<file path="config.mk">
export PLATFORM = ihp-sg13g2
export DESIGN_NAME = regfile_mp
export DESIGN_NICKNAME = d
export VERILOG_FILES = /design/src/rtl/regfile_mp.sv
export SDC_FILE = /design/constraint.sdc
export NUM_CORES = 1
export LEC_CHECK = 0
export BUFFER_PORTS_ARGS = -buffer_cell sg13g2_buf_4
export CAP_MARGIN = 30
export CORE_UTILIZATION = 35
export CTS_BUF_LIST = sg13g2_buf_16
export CTS_CLUSTER_DIAMETER = 30
export DETAILED_ROUTE_END_ITERATION = 8
export PLACE_DENSITY = 0.5
export SLEW_MARGIN = 20
export SYNTH_ARGS = -nofsm -noshare
export SYNTH_HDL_FRONTEND = slang
export SYNTH_SLANG_ARGS = --single-unit
</file>
<file path="constraint.sdc">
create_clock -name clk -period 1.82 [get_ports clk]
set_input_delay 0.091 -clock clk [delete_from_list [all_inputs] [get_ports clk]]
set_output_delay 0.091 -clock clk [all_outputs]
set_load 0.1 [all_outputs]
</file>
<file path="src/rtl/regfile_mp.sv">
// regfile_mp: parametrised register file with NREAD asynchronous read ports
// and one synchronous write port. A hardware sweep zeroes every entry after
// reset; busy stays high until the sweep finishes, and reads return zero
// while busy is high. Entry 0 can optionally be hardwired to zero.
// Optional build macro: REGFILE_BYPASS_EN adds write-through forwarding from
// an accepted same-cycle write to any read port addressing the same entry.
module regfile_mp #(
  parameter int DWIDTH   = 32,
  parameter int AWIDTH   = 5,
  parameter int NREAD    = 2,
  parameter int ZERO_REG = 1
) (
  input  logic                     clk,
  input  logic                     rst,
  input  logic                     we,
  input  logic [AWIDTH-1:0]        wa,
  input  logic [DWIDTH-1:0]        wd,
  input  logic [NREAD*AWIDTH-1:0]  ra,
  output logic [NREAD*DWIDTH-1:0]  rd,
  output logic                     busy,
  output logic                     wr_ack
);

  localparam int DEPTH = 2 ** AWIDTH;

  typedef enum logic {
    CLEAR,
    READY
  } state_t;

  state_t            state_q, state_d;
  logic [AWIDTH-1:0] clr_ptr_q, clr_ptr_d;
  logic [DWIDTH-1:0] mem [DEPTH];
  logic              accept;

  // busy comes straight from the state flop, so it is a registered output
  assign busy = (state_q == CLEAR);

  assign accept = we && !busy && !rst && !((ZERO_REG != 0) && (wa == '0));

  // State register, clear pointer and write acknowledge
  always_ff @(posedge clk) begin
    if (rst) begin
      state_q   <= CLEAR;
      clr_ptr_q <= '0;
      wr_ack    <= 1'b0;
    end else begin
      state_q   <= state_d;
      clr_ptr_q <= clr_ptr_d;
      wr_ack    <= accept;
    end
  end

  // Next-state: sweep clr_ptr through every entry, leave CLEAR after the last
  always_comb begin
    state_d   = state_q;
    clr_ptr_d = clr_ptr_q;
    case (state_q)
      CLEAR: begin
        clr_ptr_d = clr_ptr_q + AWIDTH'(1);
        if (clr_ptr_q == '1) begin
          state_d = READY;
        end
      end
      READY: begin
        state_d = READY;
      end
      default: begin
        state_d = CLEAR;
      end
    endcase
  end

  // Storage: sweep writes zeros while clearing; otherwise accepted writes land
  always_ff @(posedge clk) begin
    if (!rst && (state_q == CLEAR)) begin
      mem[clr_ptr_q] <= '0;
    end else if (accept) begin
      mem[wa] <= wd;
    end
  end

  // Read ports: stored value, optional forwarding, zero-register, busy mask
  always_comb begin : read_ports
    logic [AWIDTH-1:0] addr;
    logic [DWIDTH-1:0] val;
    rd = '0;
    for (int unsigned i = 0; i < NREAD; i++) begin
      addr = ra[i*AWIDTH +: AWIDTH];
      val  = mem[addr];
`ifdef REGFILE_BYPASS_EN
      if (accept && (addr == wa)) begin
        val = wd;
      end
`endif
      if ((ZERO_REG != 0) && (addr == '0)) begin
        val = '0;
      end
      if (busy) begin
        val = '0;
      end
      rd[i*DWIDTH +: DWIDTH] = val;
    end
  end

endmodule

</file>
==> summary.md, run 1 <==
| Metric | Value |
|---|---|
| Gpl congestion | `0.5011` |
| Final Skew | `12.60 ps` |
| Filler cell count in the final layout | `15870` |
| Crit path buffers/inverters | `5` |
| Power, Total | `84.23 mW` |
| GRT Overall Usage | `11.42%` |
| Worst EP arrival | `1760 ps` |
| Antenna cell count | `0` |
| Final Max Slew Viols | `0` |
| Max Freq | `539.3 MHz` |
| Max clock buf depth | `4` |
| Final Cycle Share | `101.9%` |
| Clock transition at path regs | `20 ps` |
| Critical path's top delay family | `buffers and inverters` |
| DR vias | `40810` |
| Synth unique cells | `40` |
| Initial Util | `35.20%` |
| Period minus WS final | `1854 ps` |
| Wire per inst | `46.76 um` |
| Nets | `6225` |
| Row cnt | `143` |
| Unrepaired setup endpoints after global routing | `true` |
| Cells after Synth | `4154` |
| Synth Area per Inst | `24.84 um2` |
| Remaining antenna violation count | `0` |
| Post-route DRC | `0` |
| Most common cell after layout, fill and taps aside | `mux2_1` |
| Worst path cell trace | `buf_4, nor2b_1, buf_8, nor2b_1, buf_1, a221oi_1, a221oi_1, buf_4, buf_16` |
| Yosys reg bits | `1031` |
| Synth Cell Area | `103200 um2` |
| Fraction of layout cells with a size suffix above 1 | `20.89%` |
| Worst setup margin | `-34.22 ps` |
| WHS | `172.7 ps` |
| Tapcell Cnt | `0` |
| Final Util | `48.24%` |
| First-pass GRT wire length | `414000 um` |
| Critical-path cell with the highest stage delay | `a221oi_1` |
| Leakage | `10800 nW` |
| Die extent in y | `578.0 um` |
| Synth Warn # | `1` |
| Crit. End Element | `primary output` |
| Compound-gate portion of the synthesized area | `4.539%` |
| Violated checks | `fanout limit, setup timing` |
| XOR/XNOR share of the synthesized area | `0.05626%` |
| P&R area growth vs syn | `37.04%` |
| Core area | `293200 um2` |
| DP HPWL | `226800 um` |
| Seq. cell area | `50640 um2` |
| Hold Vio Cnt, Final | `0` |
| Worst rel slew slack | `77.05%` |
| Number of global-route vias before repair | `43520` |
| Worst-Margin Slew | `575.3 ps` |
| Crit-path max FO | `8` |
| Status | `finished with violations` |
| Critical path type | `in -> out` |
| Port Buffers | `115` |
| Most frequent cells in the layout | `mux2_1 (1122), tiehi (1031), dfrbpq_1 (957)` |
| Width of the die | `578.0 um` |
| Required time of the critical path | `1730 ps` |
| Worst stage delay on the critical path | `430 ps` |
| Antenna violations before repair | `2` |
| Simple-Gate Fraction of Synth Area | `5.767%` |
| Seq/Total Area, Yosys | `48.94%` |
| CTS H-tree depth | `6` |
| Largest net degree at the start of global routing | `17` |
| Total gr overflow | `0` |
| First-pass DRT Iterations | `5` |
| Die Footprint | `334100 um2` |
| Root Driver | `buf_16` |
| Peak VDD IR | `17020 uV` |
| Worst-Skew Late Latency | `460 ps` |
| Hold crit path type | `in -> reg` |
| Vias/cell | `6.320` |
| Max-cap violations | `0` |
| Worst Setup Start Kind | `input pin` |
| Clk sinks | `1031` |
| Pins over their fanout limit | `1` |
| Multi-input logic area | `45990 um2` |
| PwrDens | `595.5 nW/um2` |
| CTS tree | `built` |
| DRT iter0 DRCs | `2244` |
| Setup-failing EPs final | `1` |
| Routed WL | `302000 um` |
| Largest family of logic cells by synthesized area | `multiplexers` |
| Top Ports | `116` |
| CTS Buf Count | `420` |
| Multiplexer share of the synthesized area | `34.16%` |
[area by class of cell]
type | instances | share of cell area, %
repair buffers | 1068 | 10.25
flip-flops and latches | 1031 | 35.81
tie cells | 1031 | 5.291
clock buffers | 465 | 14.91
inverters | 10 | 0.05645
clock inverters | 240 | 1.162
multi-input cells | 2613 | 32.52
[layer usage]
metal   routed length, um  track usage, %  vias to the layer above
Metal1                  -               -                    20340
Metal2             148200           25.46                    19710
Metal3             146700           20.33                      759
Metal4               6997          0.2733                        4
Metal5                 56               0                        -
[path summary, 6_finish.rpt]
check / start / end / slack [ps] / cells after the start
max: ra[2] / rd[12] / -30 / 9
min: wa[1] / mem[24][3] / 170 / 5
max reg2reg: state_q / mem[15][31] / 110 / 9
min reg2reg: mem[0][25] / mem[0][25] / 280 / 1
[kinds of logic after synthesis]
group,after synthesis
AOI/OAI and AO/OA,433
xor gates and xnor gates,4
DFF,1031
other,1
muxes,1513
buffers and inverters,509
and+or+nand+nor,663
[per-stage QoR]
stage	area [um2]	setup slack, ps	setup TNS, ps	std cells
finish	141400	-34.22	-34.22	6458
CTS	140500	-212.0	-525.0	6438
global placement	116300	-128.3	-434.3	5683
floorplan	111000	-21.46	-60.95	5184
detailed placement	116300	-408.5	-5339	5684
global route	141400	-255.3	-1547	6458
[Yosys cell counts (all sizes together)]
| library cell | count | area [um2] |
|---|---|---|
| inv | 10 | 67.13 |
| or3 | 3 | 38.10 |
| nor4 | 7 | 87.09 |
| nor3 | 15 | 150.6 |
| buf | 499 | 6664 |
| nand3 | 124 | 1125 |
| nand2b | 19 | 172.4 |
| mux2 | 1122 | 20360 |
| a22oi | 170 | 1844 |
| dfrbpq | 1031 | 50510 |
| xor2 | 3 | 43.55 |
| xnor2 | 1 | 14.52 |
| tiehi | 1 | 7.258 |
| o21ai | 160 | 1452 |
| nor2 | 23 | 170.6 |
| and2 | 76 | 689.5 |
| a21o | 9 | 116.1 |
| or4 | 3 | 43.55 |
| a21oi | 20 | 197.8 |
| a221oi | 74 | 1074 |
| nand3b | 4 | 50.80 |
| nand2 | 245 | 1789 |
| or2 | 7 | 63.50 |
| and3 | 58 | 736.6 |
| nand4 | 60 | 653.2 |
| nor2b | 18 | 166.9 |
| mux4 | 391 | 14900 |
| and4 | 1 | 14.52 |
[what timing repair did]
item	in CTS	in global routing
resized for setup	107	144
setup endpoints to repair	68	96
setup buffers	16	22
pin swaps	28	43
hold endpoints to repair	248	0
hold buffers	33	0
cloned	0	0
[sequential cells by signal, indices dropped and copies added, names as in the netlist]
signal / flops
wr_ack: 1
mem: 1024
clr_ptr_q: 5
state_q: 1
[worst register-to-register path, stage by stage (launching register included)]
cell and delay (ps):
dfrbpq_2 200, nand3b_1 110, buf_1 150, buf_2 140, o21ai_1 130, o21ai_1 120, nor3_1 160, buf_8 170
buf_2 210, mux2_1 200
[power breakdown]
part	total, mW	switching (mW)	internal (mW)
clock network	50.4	12.8	37.6
logic	2.99	1.46	1.52
registers	30.8	0.0253	30.8
(Power assumes the default switching activity.)
==> run 2: changes to the inputs <==
Settings changed: RECOVER_POWER set to 50.
==> run 2 against run 1 <==
  * The flow still finishes with violations (fanout limit, setup timing)
  * Register-to-register slack lost 180 ps
  * First-iteration DRC count shrank 0.27%
  * Utilization shrank 0.14 points
  * Fmax shrank 1.7%
  * Via count is essentially flat
  * Total power is essentially flat
==> summary.md, run 2 (same netlist as run 1, synthesis figures left out) <==
| Metric | Value |
|---|---|
| Root Driver | `buf_16` |
| P&R area growth vs syn | `36.64%` |
| Pins over their fanout limit | `1` |
| Final Cycle Share | `103.7%` |
| Critical path type | `reg -> reg` |
| R2R Path Start | `state_q` |
| PwrDens | `597.3 nW/um2` |
| Initial Util | `35.20%` |
| Hold Path Depth | `6` |
| Worst Setup Start Kind | `register` |
| Routed WL | `302000 um` |
| Final Skew | `12.29 ps` |
| Peak VDD IR | `17030 uV` |
| Filler cell count in the final layout | `15920` |
| Reg2Reg Capture Point | `mem[24][0]` |
| Violated checks | `fanout limit, setup timing` |
| Core area | `293200 um2` |
| DRT iter0 DRCs | `2238` |
| Antenna cell count | `0` |
| Fraction of layout cells with a size suffix above 1 | `20.44%` |
| Max Freq | `529.9 MHz` |
| Logic pwr share | `3.5%` |
| Total gr overflow | `0` |
| Biggest regs | `mem x1024, clr_ptr_q x5` |
| Min-Delay Endpoint | `mem[14][5]` |
| DR vias | `40820` |
| Die Footprint | `334100 um2` |
| Leakage | `10810 nW` |
| Post-route DRC | `0` |
| Wire per inst | `46.77 um` |
| Worst rel slew slack | `77.94%` |
| First-pass GRT wire length | `414000 um` |
| Switching pwr | `14.32 mW` |
| Largest net degree at the start of global routing | `17` |
| Max reg flops | `1024` |
| Top Ports | `116` |
| Row cnt | `143` |
| Period minus WS final | `1887 ps` |
| Die extent in y | `578.0 um` |
| Crit. End Element | `register` |
| CTS tree | `built` |
| Remaining antenna violation count | `0` |
| Worst setup margin | `-67.05 ps` |
| Min-delay src | `wa[0]` |
| First-pass DRT Iterations | `5` |
| Antenna violations before repair | `2` |
| Most frequent cells in the layout | `mux2_1 (1122), tiehi (1031), dfrbpq_1 (958)` |
| DP HPWL | `226800 um` |
| Reg power frac | `36.6%` |
| Final Cell Area | `141000 um2` |
| Nets | `6225` |
| Clock share of power | `59.9%` |
| Worst-Margin Slew | `553.1 ps` |
| Width of the die | `578.0 um` |
| Net Sw Frac | `17.00%` |
| Unrepaired setup endpoints after global routing | `true` |
| Most common cell after layout, fill and taps aside | `mux2_1` |
| Max-cap violations | `0` |
| Port Buffers | `115` |
| Gpl congestion | `0.5011` |
| Tapcell Cnt | `0` |
| Clock transition at path regs | `20 ps` |
| Reg2Reg Depth | `10` |
| GRT Overall Usage | `11.42%` |
| Largest register by flop count | `mem` |
| Worst EP arrival | `2200 ps` |
| Vias/cell | `6.320` |
| Number of global-route vias before repair | `43520` |
| R2R Setup Slk | `-70 ps` |
| Placement Cell Area | `116300 um2` |
| Status | `finished with violations` |
| CTS Buf Count | `420` |
| Crit-path max FO | `8` |
| CTS H-tree depth | `6` |
| WHS | `215.1 ps` |
| Hold Vio Cnt, Final | `0` |
| Hold crit path type | `in -> reg` |
| Final Max Slew Viols | `0` |
| Clk sinks | `1031` |
| Setup-failing EPs final | `127` |
| Max clock buf depth | `4` |
| Worst-Skew Late Latency | `460 ps` |
| Required time of the critical path | `2130 ps` |
| Internal | `69.89 mW` |
| Power, Total | `84.22 mW` |
[run 2: cell count changes in the layout (fill, tap and decap cells not counted), moves of 3 or more]
cell	delta
buf_4	-6
buf_1	+22
buf_8	-22
nand2_2	-3
nand2_1	+3
buf_2	+6
[run 2: what timing repair did]
action,CTS,global route
setup buffers,16,22
hold buffers,33,0
pin swaps,28,43
hold endpoints to repair,248,0
endpoints found under the setup margin,68,96
resized for setup,107,144
[run 2: layout make-up]
class | count | area (um2) | area share [%]
Inverter | 10 | 79.83 | 0.05662
Timing Repair Buffer | 1068 | 14110 | 10.00
Tie cell | 1031 | 7483 | 5.306
Clock buffer | 465 | 21090 | 14.96
Multi-Input combinational cell | 2613 | 45960 | 32.60
Sequential cell | 1031 | 50640 | 35.91
Clock inverter | 240 | 1644 | 1.166
[run 2: worst max path at each step]
| stage | start | endpoint | slack (ps) |
|---|---|---|---|
| 5_1_grt | mem[15][12] | rd[12] | -260 |
| 6_report | state_q | mem[24][0] | -70 |
| 2_1_floorplan | ra[5] | rd[63] | -20 |
| 3_5_place_dp | ra[7] | rd[38] | -410 |
| 4_1_cts | mem[30][12] | rd[12] | -210 |
| 3_3_place_gp | ra[2] | rd[12] | -130 |
[run 2: power groups by stage]
stage	clock network (mW)	registers [mW]	logic, mW
final	50.4	30.8	2.97
after global routing	51.7	30.8	3.13
after CTS	50.4	30.8	2.94
after detailed placement	0	31.0	2.89
after global placement	0	31.0	2.88
after floorplan	0	31.0	1.94
[run 2: routing by layer]
metal   track usage [%]  vias to the layer above  wire length [um]
Metal5                0                        -               167
Metal3            20.33                      745            146700
Metal4           0.2733                       16              6445
Metal1                -                    20340                 -
Metal2            25.46                    19720            148700
[run 2: metrics by stage]
step | utilization (%) | cells | setup slack [ps] | TNS [ps]
after global routing | 48.10 | 6458 | -255.3 | -58900
after floorplan | - | 5184 | -21.46 | -60.95
after global placement | 39.68 | 5683 | -128.3 | -434.3
final | 48.10 | 6458 | -67.05 | -3948
after CTS | 47.93 | 6438 | -212.0 | -525.0
after detailed placement | 39.68 | 5684 | -408.5 | -5339
[run 2: worst max-delay path, cell delays in order (launching register included)]
cell and delay, ps:
dfrbpq_1 210, nand3b_1 70, buf_1 150, buf_1 170, nor3_1 70, o21ai_1 100
buf_2 300, buf_1 270, buf_1 230, nand3_1 120, o21ai_1 50
==> run 3: changes to the inputs <==
Clock period 1.82 ns to 1.9 ns, I/O delays scaled along.
==> run 3 against run 2 <==
  * The flow still finishes with violations (fanout limit, setup timing)
  * Count of clock-buffer cells in the layout stayed put
  * Final cell count decreased by 0.79%
  * Utilization decreased by 0.53 points
  * Total power shrank 4.2%
  * Worst setup slack got worse by 28 ps
  * Global-route usage down 0.063 points
  * Clock power decreased by 4.2%
  * Sequential share of layout area is 0.35 points higher
  * Clock skew up 4.6 ps
  * Critical path depth unchanged
  * Critical path type is now in -> out
==> summary.md, run 3 (same netlist as run 1, synthesis figures left out) <==
| Metric | Value |
|---|---|
| Status | `finished with violations` |
| Violated checks | `fanout limit, setup timing` |
| Switching pwr | `13.73 mW` |
| Largest net degree at the start of global routing | `17` |
| Max reg flops | `1024` |
| CTS Buf Count | `425` |
| Initial Util | `35.20%` |
| Port Buffers | `115` |
| Nets | `6191` |
| Worst rel slew slack | `75.52%` |
| Antenna violations before repair | `4` |
| Die Footprint | `334100 um2` |
| Wire per inst | `46.99 um` |
| DRT iter0 DRCs | `2152` |
| Max-cap violations | `0` |
| Power, Total | `80.69 mW` |
| CTS tree | `built` |
| Biggest regs | `mem x1024, clr_ptr_q x5` |
| Gpl congestion | `0.5081` |
| Root Driver | `buf_16` |
| Crit-path max FO | `8` |
| Wl on Metal2 | `145300 um` |
| WHS | `163.8 ps` |
| Logic pwr share | `3.5%` |
| Routed WL | `301100 um` |
| Row cnt | `143` |
| Critical path type | `in -> out` |
| Post-route DRC | `0` |
| Clock share of power | `59.9%` |
| GRT Overall Usage | `11.36%` |
| Final Cycle Share | `105.0%` |
| Metal4 wire length | `7578 um` |
| Max Freq | `501.2 MHz` |
| Hold Vio Cnt, Final | `0` |
| Core area | `293200 um2` |
| Non-Filler Instances | `6407` |
| Internal | `66.94 mW` |
| PwrDens | `578.6 nW/um2` |
| Leakage | `10850 nW` |
| Worst-Skew Late Latency | `450 ps` |
| Final Util | `47.57%` |
| Most common cell after layout, fill and taps aside | `mux2_1` |
| Worst-Margin Slew | `613.7 ps` |
| Number of global-route vias before repair | `43260` |
| Net Sw Frac | `17.02%` |
| CTS H-tree depth | `6` |
| Multi-input logic area | `45990 um2` |
| Reg2Reg Depth | `9` |
| Width of the die | `578.0 um` |
| Place WS | `-293.8 ps` |
| Final Skew | `16.88 ps` |
| First-pass DRT Iterations | `5` |
| Final Max Slew Viols | `0` |
| Worst setup margin | `-95.16 ps` |
| Remaining antenna violation count | `0` |
| Period minus WS final | `1995 ps` |
| Pins over their fanout limit | `1` |
| Required time of the critical path | `1800 ps` |
| P&R area growth vs syn | `35.14%` |
| Worst EP arrival | `1900 ps` |
| Peak VDD IR | `31540 uV` |
| Worst Setup Start Kind | `input pin` |
| Setup-failing EPs final | `193` |
| Max clock buf depth | `4` |
| Clk sinks | `1031` |
| Die extent in y | `578.0 um` |
| Reg power frac | `36.6%` |
| Placed insts | `5640` |
| First-pass GRT wire length | `411400 um` |
| Antenna cell count | `0` |
| Top Ports | `116` |
| Filler cell count in the final layout | `16050` |
| Routed wire length on Metal3 | `148000 um` |
| Fraction of layout cells with a size suffix above 1 | `19.20%` |
| Total gr overflow | `0` |
| Clock transition at path regs | `20 ps` |
| Tapcell Cnt | `0` |
| Seq. cell area | `50570 um2` |
| Most frequent cells in the layout | `mux2_1 (1121), tiehi (1031), dfrbpq_1 (996)` |
| Vias/cell | `6.323` |
| DP HPWL | `227300 um` |
| Crit. End Element | `primary output` |
| Hold Path Depth | `6` |
| Largest register by flop count | `mem` |
| Unrepaired setup endpoints after global routing | `true` |
| Hold crit path type | `in -> reg` |
| DR vias | `40510` |
==> run 3: cell types whose count changed in the layout (fill, tap and decap cells not counted), moves of 16 or more <==
cell and delta:
inv_2 -17, dfrbpq_1 +38, inv_4 +16, buf_8 -52
and3_2 -23, and3_1 +23, dfrbpq_2 -38
==> run 3: what timing repair did <==
item | 4_1_cts | 5_1_grt
hold endpoints to repair | 267 | 0
hold buffers | 33 | 0
setup buffers | 22 | 20
pin swaps | 18 | 26
setup endpoints to repair | 64 | 381
resized for setup | 87 | 106
==> run 3: area by class of cell <==
type,instances,area share (%)
Sequential cell,1031,36.26
Timing Repair Buffer,1029,9.035
Inverter,10,0.06895
Clock buffer,465,15.12
Clock inverter,228,1.172
Tie cell,1031,5.365
Multi-Input combinational cell,2613,32.97
==> run 3: worst paths after layout <==
check | slack (ps) | end | from
setup / recovery | -100 | rd[12] | ra[1]
hold reg to reg | 280 | mem[0][26] | mem[0][26]
setup reg to reg | -90 | mem[9][13] | state_q
hold / removal | 160 | mem[8][10] | wa[4]
==> run 3: power groups by stage <==
stage / clock (mW) / combinational (mW) / sequential, mW
finish: 48.3 / 2.83 / 29.5
global route: 49.6 / 2.99 / 29.5
CTS: 48.3 / 2.80 / 29.5
detailed placement: 0 / 2.75 / 29.7
global placement: 0 / 2.75 / 29.7
floorplan: 0 / 1.84 / 29.7
==> run 3: critical path, stage by stage <==
cell and delay, ps:
buf_4 120, buf_8 130, buf_1 200, buf_2 190
mux4_1 110, mux2_1 120, nand2_2 50, a221oi_1 520
buf_2 240, buf_16 100
==> run 3: metal layers <==
layer	up-vias	part of all wire [%]	GRT usage [%]
Metal4	18	2.5	0.2721
Metal2	19430	48	25.03
Metal3	796	49	20.45
Metal1	20260	-	-
Metal5	-	0.072	0
==> run 3: metrics by stage <==
step	area [um2]	setup TNS, ps
after CTS	139100	-426.5
after floorplan	110700	-12.39
after global placement	115100	-909.2
after global routing	139500	-71620
after detailed placement	115100	-1184
final	139500	-7577
